`src/rtl/cactus_s_ip.sv`:
```
// Read-only 24x49 small-cactus sprite, 12-bit bbbb_gggg_rrrr pixels.
// Contents are a fixed rectangle decode of (row, col); output is registered.
module cactus_s_ip #(
    parameter int          SPR_W = 24,
    parameter int          SPR_H = 49,
    parameter logic [11:0] FG    = 12'h555,
    parameter logic [11:0] BG    = 12'hfff
) (
    input  logic        clk,
    input  logic        rst,
    input  logic [15:0] addra,
    output logic [11:0] douta
);

    localparam int DEPTH = SPR_W * SPR_H;

    logic [15:0] row;
    logic [15:0] col;
    logic        in_range;
    logic        is_fg;
    logic [11:0] pix;
    // Power-up value so the output reads as background before the first reset.
    logic [11:0] douta_q = BG;

    function automatic logic in_box(
        input logic [15:0] r,
        input logic [15:0] c,
        input int          r0,
        input int          r1,
        input int          c0,
        input int          c1
    );
        return (int'(r) >= r0) && (int'(r) <= r1) &&
               (int'(c) >= c0) && (int'(c) <= c1);
    endfunction

    always_comb begin
        in_range = int'(addra) < DEPTH;
        row      = addra / 16'(SPR_W);
        col      = addra % 16'(SPR_W);
        is_fg    = in_box(row, col,  0, 48,  9, 14)    // trunk
                 | in_box(row, col, 14, 30,  2,  5)    // left arm
                 | in_box(row, col, 27, 30,  6,  8)    // left connector
                 | in_box(row, col,  8, 24, 18, 21)    // right arm
                 | in_box(row, col, 21, 24, 15, 17);   // right connector
        pix      = (in_range && is_fg) ? FG : BG;
    end

    always_ff @(posedge clk) begin
        if (rst) begin
            douta_q <= BG;
        end else begin
            douta_q <= pix;
        end
    end

    assign douta = douta_q;

endmodule

```
`config.mk`:
```
export PLATFORM = asap7
export DESIGN_NAME = cactus_s_ip
export DESIGN_NICKNAME = d
export VERILOG_FILES = /design/src/rtl/cactus_s_ip.sv
export SDC_FILE = /design/constraint.sdc
export NUM_CORES = 1
export LEC_CHECK = 0
export BUFFER_PORTS_ARGS = -buffer_cell BUFx2_ASAP7_75t_R
export CAP_MARGIN = 40
export CORE_MARGIN = 2
export CORE_UTILIZATION = 35
export CORNER = TC
export DETAILED_ROUTE_END_ITERATION = 6
export PLACE_DENSITY = 0.61
export SETUP_SLACK_MARGIN = 40.0
export SLEW_MARGIN = 30
export SYNTH_ARGS = -nofsm -noshare
export SYNTH_HDL_FRONTEND = slang
export SYNTH_SLANG_ARGS = --single-unit
```
`constraint.sdc`:
```
# times in ps, capacitances in fF
create_clock -name clk -period 638 [get_ports clk]
set_input_delay 63.8 -clock clk [delete_from_list [all_inputs] [get_ports clk]]
set_output_delay 63.8 -clock clk [all_outputs]
set_load 0.5 [all_outputs]
```
==> results of run 1 <==
## cell type report
type                            count  area (um^2)  area share
Tie cell                            6        0.262     0.00854
Tap cell                           66         1.92      0.0626
Multi-Input combinational cell    224         25.5       0.830
Sequential cell                     1        0.292     0.00949
Inverter                           21         1.08      0.0351
Timing Repair Buffer               23         1.68      0.0546
## cells in the mapped netlist (2+ instances only)
cell type             number
BUFx2_ASAP7_75t_R         17
AND4x2_ASAP7_75t_R         2
BUFx3_ASAP7_75t_R          2
NAND3x1_ASAP7_75t_R        2
OA211x2_ASAP7_75t_R        5
INVx2_ASAP7_75t_R          4
BUFx6f_ASAP7_75t_R         7
NAND2x1_ASAP7_75t_R       19
OR4x2_ASAP7_75t_R          2
OR5x1_ASAP7_75t_R          3
BUFx4f_ASAP7_75t_R         2
AO221x1_ASAP7_75t_R        7
AOI211x1_ASAP7_75t_R       4
OR2x2_ASAP7_75t_R          4
XOR2x2_ASAP7_75t_R         2
AND2x2_ASAP7_75t_R        13
AOI22x1_ASAP7_75t_R        3
AND3x1_ASAP7_75t_R        22
AOI221x1_ASAP7_75t_R       3
AO22x1_ASAP7_75t_R         3
BUFx4_ASAP7_75t_R          2
INVx1_ASAP7_75t_R         15
AO31x2_ASAP7_75t_R         6
OR4x1_ASAP7_75t_R         10
AO211x2_ASAP7_75t_R        3
OR3x1_ASAP7_75t_R         29
AND4x1_ASAP7_75t_R         6
OA31x2_ASAP7_75t_R         6
AOI21x1_ASAP7_75t_R        5
OAI21x1_ASAP7_75t_R        2
AO21x1_ASAP7_75t_R        23
OA21x2_ASAP7_75t_R        11
NOR2x1_ASAP7_75t_R         8
XNOR2x2_ASAP7_75t_R        3
AO32x1_ASAP7_75t_R         4
OA33x2_ASAP7_75t_R         3
AO22x2_ASAP7_75t_R         2
## per-stage QoR
stage           util  worst slack (ps)  std cells
5_1_grt        0.376              59.1        341
6_report       0.376              73.2        341
3_5_place_dp   0.376              77.6        341
3_3_place_gp   0.376              83.7        341
2_1_floorplan      -               156        283
4_1_cts        0.376              77.8        341
## power by group through the flow
stage / clock network, mW / registers (mW) / logic [mW]
2_1_floorplan: 0 / 0.00196 / 0.0549
3_3_place_gp: 0 / 0.00196 / 0.0576
3_5_place_dp: 0 / 0.00196 / 0.0577
4_1_cts: 0 / 0.00196 / 0.0578
5_1_grt: 0 / 0.00196 / 0.0608
6_report: 0 / 0.00196 / 0.0583
## routing by layer
| layer | up-vias | track usage | share of wire |
|---|---|---|---|
| M1 | 1047 | - | - |
| M5 | 0 | 0.00433 | 0.016 |
| M2 | 1452 | 0.106 | 0.41 |
| M7 | - | 0 | 0 |
| M6 | 0 | 0 | 0 |
| M3 | 152 | 0.0877 | 0.50 |
| M4 | 11 | 0.00535 | 0.077 |
## worst max-delay path by stage
stage,from,to,cells after the start
global placement,addra[13],douta[9],13
CTS,addra[13],douta[9],13
detailed placement,addra[13],douta[9],13
global route,addra[13],douta[9],13
floorplan,addra[11],douta[9],14
finish,addra[12],douta[9],13
## critical path: stages
cell	delay, ps
BUFx2_ASAP7_75t_R	36
XNOR2x2_ASAP7_75t_R	45
AND2x2_ASAP7_75t_R	20
OR3x1_ASAP7_75t_R	35
AOI21x1_ASAP7_75t_R	29
NAND2x1_ASAP7_75t_R	51
AO32x1_ASAP7_75t_R	51
OA33x2_ASAP7_75t_R	61
AO32x1_ASAP7_75t_R	44
AO31x2_ASAP7_75t_R	23
OR5x1_ASAP7_75t_R	44
AO221x1_ASAP7_75t_R	32
AO31x2_ASAP7_75t_R	19
## logic make-up after synthesis
kind of cell / Yosys count / synth area share
other cells: 1 / 0.00146
xor+xnor: 5 / 0.0268
buf+inv: 52 / 0.136
simple gates: 125 / 0.394
compound gates: 93 / 0.427
flops: 1 / 0.00976
fa+ha+maj: 1 / 0.00488
==> flow_results.xml, run 1 <==
<?xml version="1.0" encoding="UTF-8"?>
<metrics>
  <group name="status">
    <metric name="run_status" unit="">finished, final reports clean</metric>
  </group>
  <group name="sta">
    <metric name="maxClockFrequency" unit="MHz">1770</metric>
    <metric name="rsz0062_at_grt" unit="">no</metric>
    <metric name="setup_total_negative_slack" unit="ps">0</metric>
    <metric name="final-setup-viol-count" unit="">0</metric>
    <metric name="fin_hold_ws" unit="ps">82.0</metric>
    <metric name="maxSlewHeadroom" unit="">0.646</metric>
    <metric name="max_slew.worst_pin.slew" unit="ps">113</metric>
    <metric name="final_period_minus_worst_setup_slack" unit="ps">565</metric>
    <metric name="finalHoldViolCount" unit="">0</metric>
    <metric name="drv_slew" unit="">0</metric>
    <metric name="period_share" unit="">0.885</metric>
  </group>
  <group name="placed_design">
    <metric name="globalplace.congestion" unit="">0.561</metric>
    <metric name="port_buffers" unit="">23</metric>
    <metric name="placement.cell_area" unit="um^2">30.7</metric>
    <metric name="dp.final_hpwl" unit="um">532</metric>
  </group>
  <group name="drt">
    <metric name="avgViaCountPerCell" unit="">7.81</metric>
    <metric name="routed_wirelength" unit="um">673</metric>
    <metric name="vias_after_detailed_routing" unit="">2662</metric>
    <metric name="m2Wirelength" unit="um">275</metric>
    <metric name="dr_wl_m3" unit="um">334</metric>
    <metric name="detailedRoute.firstIterationViolations" unit="">150</metric>
    <metric name="routed_wl_m4" unit="um">52</metric>
    <metric name="detail_route.drc_violations" unit="">0</metric>
    <metric name="wire_per_inst" unit="um">1.97</metric>
    <metric name="final_antenna_net_count" unit="">0</metric>
    <metric name="drt_pass1_iterations" unit="">3</metric>
  </group>
  <group name="clock_network">
    <metric name="cts-resized-gates" unit="">0</metric>
    <metric name="post-cts-setup-buffer-count" unit="">0</metric>
    <metric name="postCtsHoldBufs" unit="">0</metric>
    <metric name="clk_pin_slew" unit="ps">0.2</metric>
  </group>
  <group name="logic_synthesis">
    <metric name="synth_seq_cells" unit="">1</metric>
    <metric name="netlist_instances" unit="">278</metric>
    <metric name="dominantRegCellSynth" unit="">DFFHQNx1_ASAP7_75t_R</metric>
    <metric name="synthTopCellsByArea" unit="">OR3x1_ASAP7_75t_R, AO21x1_ASAP7_75t_R, AND3x1_ASAP7_75t_R</metric>
    <metric name="avg_cell_area_syn" unit="um^2">0.108</metric>
    <metric name="synth_top_cell_area_share" unit="">0.0849</metric>
    <metric name="synth_sequential_area_ratio" unit="">0.00976</metric>
    <metric name="synth-async-reset-ratio" unit="">0</metric>
    <metric name="yosys.area.top_type" unit="">OR3x1_ASAP7_75t_R</metric>
    <metric name="synth.cell_area" unit="um^2">29.9</metric>
    <metric name="post_synth_cell_types" unit="">51</metric>
    <metric name="yosys_warnings" unit="">1</metric>
  </group>
  <group name="grt">
    <metric name="grt_remaining_overflow" unit="">0</metric>
    <metric name="vias_in_the_first_global_route" unit="">2299</metric>
    <metric name="grt_start_max_net_pins" unit="">18</metric>
    <metric name="global_route_wire_length_before_repair" unit="mm">1.08</metric>
    <metric name="gr-usage-all-layers" unit="">0.0427</metric>
  </group>
  <group name="power_and_ir_drop">
    <metric name="leakage" unit="nW">22.6</metric>
    <metric name="vdd.ir_drop.worst" unit="uV">326</metric>
    <metric name="seq_power_share" unit="">0.032</metric>
    <metric name="power_density" unit="nW/um^2">1960</metric>
    <metric name="sw_frac_of_total" unit="">0.564</metric>
    <metric name="finalPower" unit="mW">0.0603</metric>
    <metric name="cell_internal_pwr" unit="mW">0.0263</metric>
    <metric name="comb_pwr_share" unit="">0.968</metric>
    <metric name="power.net_switching" unit="mW">0.0340</metric>
    <metric name="power.clock.fraction" unit="">0</metric>
  </group>
  <group name="floorplanning">
    <metric name="die_area" unit="um^2">175</metric>
    <metric name="die_height" unit="um">13.2</metric>
    <metric name="dieWidth" unit="um">13.2</metric>
    <metric name="start_util" unit="">0.365</metric>
    <metric name="ioPinCount" unit="">30</metric>
    <metric name="num_rows" unit="">33</metric>
    <metric name="design.core.area" unit="um^2">81.8</metric>
  </group>
  <group name="setup_path">
    <metric name="critical_path_launch_point_type" unit="">input port</metric>
    <metric name="cp-end-kind" unit="">flip-flop</metric>
    <metric name="critPathMaxFanout" unit="">15</metric>
    <metric name="cp.arrival" unit="ps">560</metric>
    <metric name="cp_data_required_time" unit="ps">633</metric>
    <metric name="critPathKind" unit="">input port to flip-flop</metric>
  </group>
  <group name="cells_and_area">
    <metric name="post_route_cells_drive_above_1_share" unit="">0.356</metric>
    <metric name="largest_reg_flops" unit="">1</metric>
    <metric name="most_common_cell_after_layout_fill_and_taps_aside" unit="">OR3x1_ASAP7_75t_R</metric>
    <metric name="area_growth_syn_to_layout" unit="%">2.78</metric>
    <metric name="number_of_fill_cells_in_the_layout" unit="">440</metric>
    <metric name="finish.net_count" unit="">295</metric>
    <metric name="post-route-cell-area" unit="um^2">30.7</metric>
    <metric name="diodes" unit="">0</metric>
    <metric name="mostFrequentLayoutCells" unit="">OR3x1_ASAP7_75t_R, AO21x1_ASAP7_75t_R, BUFx2_ASAP7_75t_R</metric>
  </group>
  <group name="min_path">
    <metric name="path_type_of_the_worst_min_delay_path" unit="">input port to flip-flop</metric>
    <metric name="whs_path_depth" unit="">2</metric>
    <metric name="holdCritStartpoint" unit="">rst</metric>
    <metric name="holdPathEnd" unit="">douta[9]</metric>
  </group>
  <group name="run">
    <metric name="number_of_max_cap_violations" unit="">0</metric>
  </group>
</metrics>
Power figures use the tool's default switching activity.
==> run 2, diff against run 1 <==
CTS_BUF_LIST = BUFx4_ASAP7_75t_R   (was default)
REMOVE_ABC_BUFFERS = 1   (was default)
==> run 2 against run 1 <==
  * First-iteration DRC count shrank 41%
  * Die area is the same
  * Combinational power is essentially flat
  * Final area is the same
  * Utilization is the same
  * Wire length shrank 0.89%
  * Fmax is essentially flat
  * Sequential power is essentially flat
  * Global-route usage is essentially flat
  * Critical path depth is the same
  * Total power is essentially flat
  * Setup slack lost 0.25 ps
  * Critical path type unchanged
  * Largest cell class unchanged
==> flow_results.xml, run 2 (synthesis gave the netlist of run 1 again) <==
<?xml version="1.0" encoding="UTF-8"?>
<metrics>
  <group name="sta">
    <metric name="maxClockFrequency" unit="MHz">1770</metric>
    <metric name="finalHoldViolCount" unit="">0</metric>
    <metric name="timing.final.ws_setup" unit="ps">72.9</metric>
    <metric name="final_period_minus_worst_setup_slack" unit="ps">565</metric>
    <metric name="maxSlewHeadroom" unit="">0.648</metric>
    <metric name="max_slew.worst_pin.slew" unit="ps">113</metric>
    <metric name="period_share" unit="">0.886</metric>
    <metric name="final-setup-viol-count" unit="">0</metric>
    <metric name="rsz0062_at_grt" unit="">no</metric>
    <metric name="setup_total_negative_slack" unit="ps">0</metric>
    <metric name="drv_slew" unit="">0</metric>
  </group>
  <group name="grt">
    <metric name="gr-usage-all-layers" unit="">0.0425</metric>
    <metric name="vias_in_the_first_global_route" unit="">2333</metric>
    <metric name="global_route_wire_length_before_repair" unit="mm">1.09</metric>
    <metric name="grt_start_max_net_pins" unit="">18</metric>
    <metric name="grt_remaining_overflow" unit="">0</metric>
  </group>
  <group name="floorplanning">
    <metric name="num_rows" unit="">33</metric>
    <metric name="design.core.area" unit="um^2">81.8</metric>
    <metric name="ioPinCount" unit="">30</metric>
    <metric name="die_area" unit="um^2">175</metric>
    <metric name="die_height" unit="um">13.2</metric>
    <metric name="start_util" unit="">0.365</metric>
    <metric name="dieWidth" unit="um">13.2</metric>
  </group>
  <group name="placed_design">
    <metric name="port_buffers" unit="">23</metric>
    <metric name="globalplace.congestion" unit="">0.564</metric>
    <metric name="pre_cts_ws" unit="ps">78.2</metric>
    <metric name="dp.final_hpwl" unit="um">529</metric>
  </group>
  <group name="drt">
    <metric name="drt_pass1_iterations" unit="">4</metric>
    <metric name="wire_per_inst" unit="um">1.96</metric>
    <metric name="final_antenna_net_count" unit="">0</metric>
    <metric name="detail_route.drc_violations" unit="">0</metric>
    <metric name="detailedRoute.firstIterationViolations" unit="">89</metric>
    <metric name="routed_wirelength" unit="um">667</metric>
    <metric name="vias_after_detailed_routing" unit="">2630</metric>
    <metric name="avgViaCountPerCell" unit="">7.71</metric>
  </group>
  <group name="cells_and_area">
    <metric name="area_growth_syn_to_layout" unit="%">2.78</metric>
    <metric name="largest_reg_flops" unit="">1</metric>
    <metric name="fin_util" unit="">0.376</metric>
    <metric name="mostFrequentLayoutCells" unit="">OR3x1_ASAP7_75t_R, AO21x1_ASAP7_75t_R, BUFx2_ASAP7_75t_R</metric>
    <metric name="diodes" unit="">0</metric>
    <metric name="post_route_cells_drive_above_1_share" unit="">0.356</metric>
    <metric name="finish.net_count" unit="">295</metric>
    <metric name="most_common_cell_after_layout_fill_and_taps_aside" unit="">OR3x1_ASAP7_75t_R</metric>
  </group>
  <group name="run">
    <metric name="number_of_max_cap_violations" unit="">0</metric>
  </group>
  <group name="power_and_ir_drop">
    <metric name="vdd.ir_drop.worst" unit="uV">380</metric>
    <metric name="leakage" unit="nW">22.6</metric>
    <metric name="power_density" unit="nW/um^2">1960</metric>
  </group>
  <group name="clock_network">
    <metric name="clk_pin_slew" unit="ps">0.2</metric>
    <metric name="cts-resized-gates" unit="">0</metric>
    <metric name="postCtsHoldBufs" unit="">0</metric>
    <metric name="post-cts-setup-buffer-count" unit="">0</metric>
  </group>
  <group name="setup_path">
    <metric name="cp-end-kind" unit="">flip-flop</metric>
    <metric name="critical_path_launch_point_type" unit="">input port</metric>
    <metric name="critPathKind" unit="">input port to flip-flop</metric>
    <metric name="critPathMaxFanout" unit="">15</metric>
    <metric name="cp_data_required_time" unit="ps">618</metric>
    <metric name="cp.arrival" unit="ps">545</metric>
  </group>
  <group name="min_path">
    <metric name="path_type_of_the_worst_min_delay_path" unit="">input port to flip-flop</metric>
  </group>
  <group name="status">
    <metric name="run_status" unit="">finished, final reports clean</metric>
  </group>
</metrics>
==> run 2: final cells by class <==
| type | instances | area [um^2] |
|---|---|---|
| Multi-Input combinational cell | 224 | 25.5 |
| Sequential cell | 1 | 0.292 |
| Tap cell | 66 | 1.92 |
| Fill cell | 426 | 51.1 |
| Timing Repair Buffer | 23 | 1.68 |
| Inverter | 21 | 1.08 |
| Tie cell | 6 | 0.262 |
==> run 2: path summary, 6_finish.rpt <==
kind,from,to,slack [ps],cells past startpoint
worst max-delay path,addra[12],douta[9],73,13
worst min-delay path,rst,douta[9],82,2
==> run 2: critical path: stages <==
cell	delay, ps
BUFx2_ASAP7_75t_R	35
INVx2_ASAP7_75t_R	24
OR4x1_ASAP7_75t_R	44
OA21x2_ASAP7_75t_R	33
AO22x2_ASAP7_75t_R	36
NAND2x1_ASAP7_75t_R	59
OA31x2_ASAP7_75t_R	49
AND4x1_ASAP7_75t_R	50
OR4x1_ASAP7_75t_R	25
AND5x1_ASAP7_75t_R	45
AO22x1_ASAP7_75t_R	26
AO221x1_ASAP7_75t_R	28
AO31x2_ASAP7_75t_R	22
==> run 2: per-stage QoR <==
step                      std cells  instance area [um^2]  hold WS, ps  power (mW)
final                           341                  30.7         82.0      0.0603
after global routing            341                  30.7         82.5      0.0628
after global placement          341                  30.7         81.9      0.0597
after detailed placement        341                  30.7         82.1      0.0597
after CTS                       341                  30.7         82.2      0.0598
after floorplan                 252                  27.1         64.0      0.0484
==> run 2: layer usage <==
metal	share of wire	wire (um)	GRT usage	vias up
M1	-	-	-	1047
M2	0.42	277	0.105	1424
M3	0.48	322	0.0869	150
M4	0.079	53	0.00601	9
M5	0.021	14	0.00570	0
M6	0	0	0	0
M7	0	0	0	-
==> run 2: where the power goes <==
group	switching, mW	internal [mW]
registers	0.00000540	0.00195
clock network	0	0
logic	0.0340	0.0243
total	0.0340	0.0263
==> run 3, diff against run 2 <==
clock period = 520 ps   (was 638 ps; I/O delays follow)
==> run 3 against run 2 <==
  * Hold slack worse by 12 ps
  * Wire length up 12%
  * First-iteration DRC count up 12%
  * Final area up 17%
  * Combinational power up 54%
  * Utilization up 6.2 points
  * Die area unchanged
  * Cell count up 11%
  * Via count up 9.4%
  * Flip-flop and latch count unchanged
  * Sequential share of layout area down 0.13 points
  * Critical endpoint unchanged
  * Largest cell class unchanged
  * Highest routed layer unchanged
==> flow_results.xml, run 3 (synthesis gave the netlist of run 1 again) <==
<?xml version="1.0" encoding="UTF-8"?>
<metrics>
  <group name="cells_and_area">
    <metric name="layout.cells.non_filler" unit="">377</metric>
    <metric name="mostFrequentLayoutCells" unit="">OR3x1_ASAP7_75t_R, BUFx3_ASAP7_75t_R, AO21x1_ASAP7_75t_R, AND3x1_ASAP7_75t_R, NAND2x1_ASAP7_75t_R</metric>
    <metric name="finish.net_count" unit="">331</metric>
    <metric name="area_growth_syn_to_layout" unit="%">19.8</metric>
    <metric name="number_of_fill_cells_in_the_layout" unit="">396</metric>
    <metric name="post_route_cells_drive_above_1_share" unit="">0.447</metric>
    <metric name="most_common_cell_after_layout_fill_and_taps_aside" unit="">OR3x1_ASAP7_75t_R</metric>
    <metric name="post-route-cell-area" unit="um^2">35.8</metric>
    <metric name="multi_input_area" unit="um^2">25.8</metric>
    <metric name="layout.area.seq" unit="um^2">0.292</metric>
    <metric name="fin_util" unit="">0.438</metric>
    <metric name="diodes" unit="">0</metric>
    <metric name="largest_reg_flops" unit="">1</metric>
  </group>
  <group name="setup_path">
    <metric name="worst_path_most_repeated_cell" unit="">OA31x2_ASAP7_75t_R</metric>
    <metric name="slowest_delay" unit="ps">55</metric>
    <metric name="cp.arrival" unit="ps">473</metric>
    <metric name="cp-end-kind" unit="">flip-flop</metric>
    <metric name="critPathMaxFanout" unit="">9</metric>
    <metric name="timing.critical_path.cells" unit="">BUFx12f &gt; OR5x2 &gt; OA21x2 &gt; AO22x2 &gt; BUFx6f &gt; AO21x1 &gt; OA31x2 &gt; AO33x2 &gt; OA33x2 &gt; OA31x2 &gt; OR4x1 &gt; AO211x2 &gt; AO31x2</metric>
    <metric name="cp_data_required_time" unit="ps">515</metric>
    <metric name="critical_path_launch_point_type" unit="">input port</metric>
    <metric name="critPathKind" unit="">input port to flip-flop</metric>
    <metric name="worst_path_max_delay_cell" unit="">OR5x2_ASAP7_75t_R</metric>
  </group>
  <group name="run">
    <metric name="number_of_max_cap_violations" unit="">0</metric>
  </group>
  <group name="floorplanning">
    <metric name="ioPinCount" unit="">30</metric>
    <metric name="design.core.area" unit="um^2">81.8</metric>
    <metric name="die_height" unit="um">13.2</metric>
    <metric name="die_area" unit="um^2">175</metric>
    <metric name="num_rows" unit="">33</metric>
    <metric name="start_util" unit="">0.365</metric>
    <metric name="dieWidth" unit="um">13.2</metric>
  </group>
  <group name="sta">
    <metric name="period_share" unit="">0.920</metric>
    <metric name="maxSlewHeadroom" unit="">0.725</metric>
    <metric name="finalHoldViolCount" unit="">0</metric>
    <metric name="max_slew.worst_pin.slew" unit="ps">88.1</metric>
    <metric name="maxClockFrequency" unit="MHz">2090</metric>
    <metric name="final-setup-viol-count" unit="">0</metric>
    <metric name="fin_hold_ws" unit="ps">70.4</metric>
    <metric name="setup_total_negative_slack" unit="ps">0</metric>
    <metric name="final_period_minus_worst_setup_slack" unit="ps">479</metric>
    <metric name="timing.final.ws_setup" unit="ps">41.4</metric>
    <metric name="rsz0062_at_grt" unit="">yes</metric>
    <metric name="drv_slew" unit="">0</metric>
  </group>
  <group name="grt">
    <metric name="grt_use_m3" unit="">0.101</metric>
    <metric name="global_route.peak_usage_layer" unit="">M2</metric>
    <metric name="grt_util_m2" unit="">0.113</metric>
    <metric name="grt_start_max_net_pins" unit="">17</metric>
    <metric name="grt_remaining_overflow" unit="">0</metric>
    <metric name="global_route_wire_length_before_repair" unit="mm">1.18</metric>
    <metric name="grt_util_m4" unit="">0.00423</metric>
    <metric name="gr-usage-all-layers" unit="">0.0467</metric>
    <metric name="vias_in_the_first_global_route" unit="">2456</metric>
  </group>
  <group name="drt">
    <metric name="drt_pass1_iterations" unit="">4</metric>
    <metric name="vias_after_detailed_routing" unit="">2878</metric>
    <metric name="wire_per_inst" unit="um">1.99</metric>
    <metric name="m2Wirelength" unit="um">292</metric>
    <metric name="avgViaCountPerCell" unit="">7.63</metric>
    <metric name="final_antenna_net_count" unit="">0</metric>
    <metric name="detail_route.drc_violations" unit="">0</metric>
    <metric name="detailedRoute.firstIterationViolations" unit="">100</metric>
    <metric name="dr_wl_m3" unit="um">379</metric>
    <metric name="routed_wirelength" unit="um">749</metric>
    <metric name="routed_wl_m4" unit="um">66</metric>
  </group>
  <group name="placed_design">
    <metric name="port_buffers" unit="">23</metric>
    <metric name="place.detailed.instances" unit="">350</metric>
    <metric name="placement.cell_area" unit="um^2">31.5</metric>
    <metric name="pre_cts_ws" unit="ps">3.82</metric>
    <metric name="globalplace.congestion" unit="">0.583</metric>
    <metric name="dp.final_hpwl" unit="um">546</metric>
  </group>
  <group name="min_path">
    <metric name="whs_path_depth" unit="">2</metric>
    <metric name="path_type_of_the_worst_min_delay_path" unit="">input port to flip-flop</metric>
  </group>
  <group name="power_and_ir_drop">
    <metric name="power_density" unit="nW/um^2">2580</metric>
    <metric name="vdd.ir_drop.worst" unit="uV">506</metric>
    <metric name="leakage" unit="nW">30.0</metric>
    <metric name="finalPower" unit="mW">0.0922</metric>
  </group>
  <group name="status">
    <metric name="run_status" unit="">finished, final reports clean</metric>
  </group>
  <group name="clock_network">
    <metric name="clk_pin_slew" unit="ps">0.3</metric>
    <metric name="postCtsHoldBufs" unit="">0</metric>
  </group>
</metrics>
## run 3: power breakdown
| part | internal, mW | total [mW] | leakage, nW | switching [mW] |
|---|---|---|---|---|
| registers | 0.00239 | 0.00240 | 0.212 | 0.00000662 |
| logic | 0.0440 | 0.0898 | 29.8 | 0.0458 |
| clock network | 0 | 0 | 0 | 0 |
| total | 0.0464 | 0.0922 | 30.0 | 0.0458 |
## run 3: per-layer routing
metal / up-vias / part of all wire
M3: 196 / 0.51
M1: 1124 / -
M2: 1551 / 0.39
M7: - / 0
M6: 0 / 0
M5: 0 / 0.015
M4: 7 / 0.088
## run 3: final timing paths
check	start	to	slack [ps]
worst max-delay path	addra[12]	douta[9]	41
worst min-delay path	rst	douta[9]	70
## run 3: cell type report
class                           instances  share of cell area
Inverter                               21              0.0346
Multi-Input combinational cell        225               0.720
Sequential cell                         1             0.00814
Tap cell                               66              0.0537
Tie cell                                6             0.00733
Timing Repair Buffer                   58               0.176
## run 3: repair_timing
action | CTS | global route
cloned | 1 | 1
pin swaps | 16 | 17
gates resized for setup | 37 | 7
endpoints found under the setup margin | 1 | 1
setup buffers | 19 | 6
## run 3: critical path: cells and delay by family
family	cells	cell delay (ps)
compound gates	9	280
buf+inv	2	42
simple gates	2	96
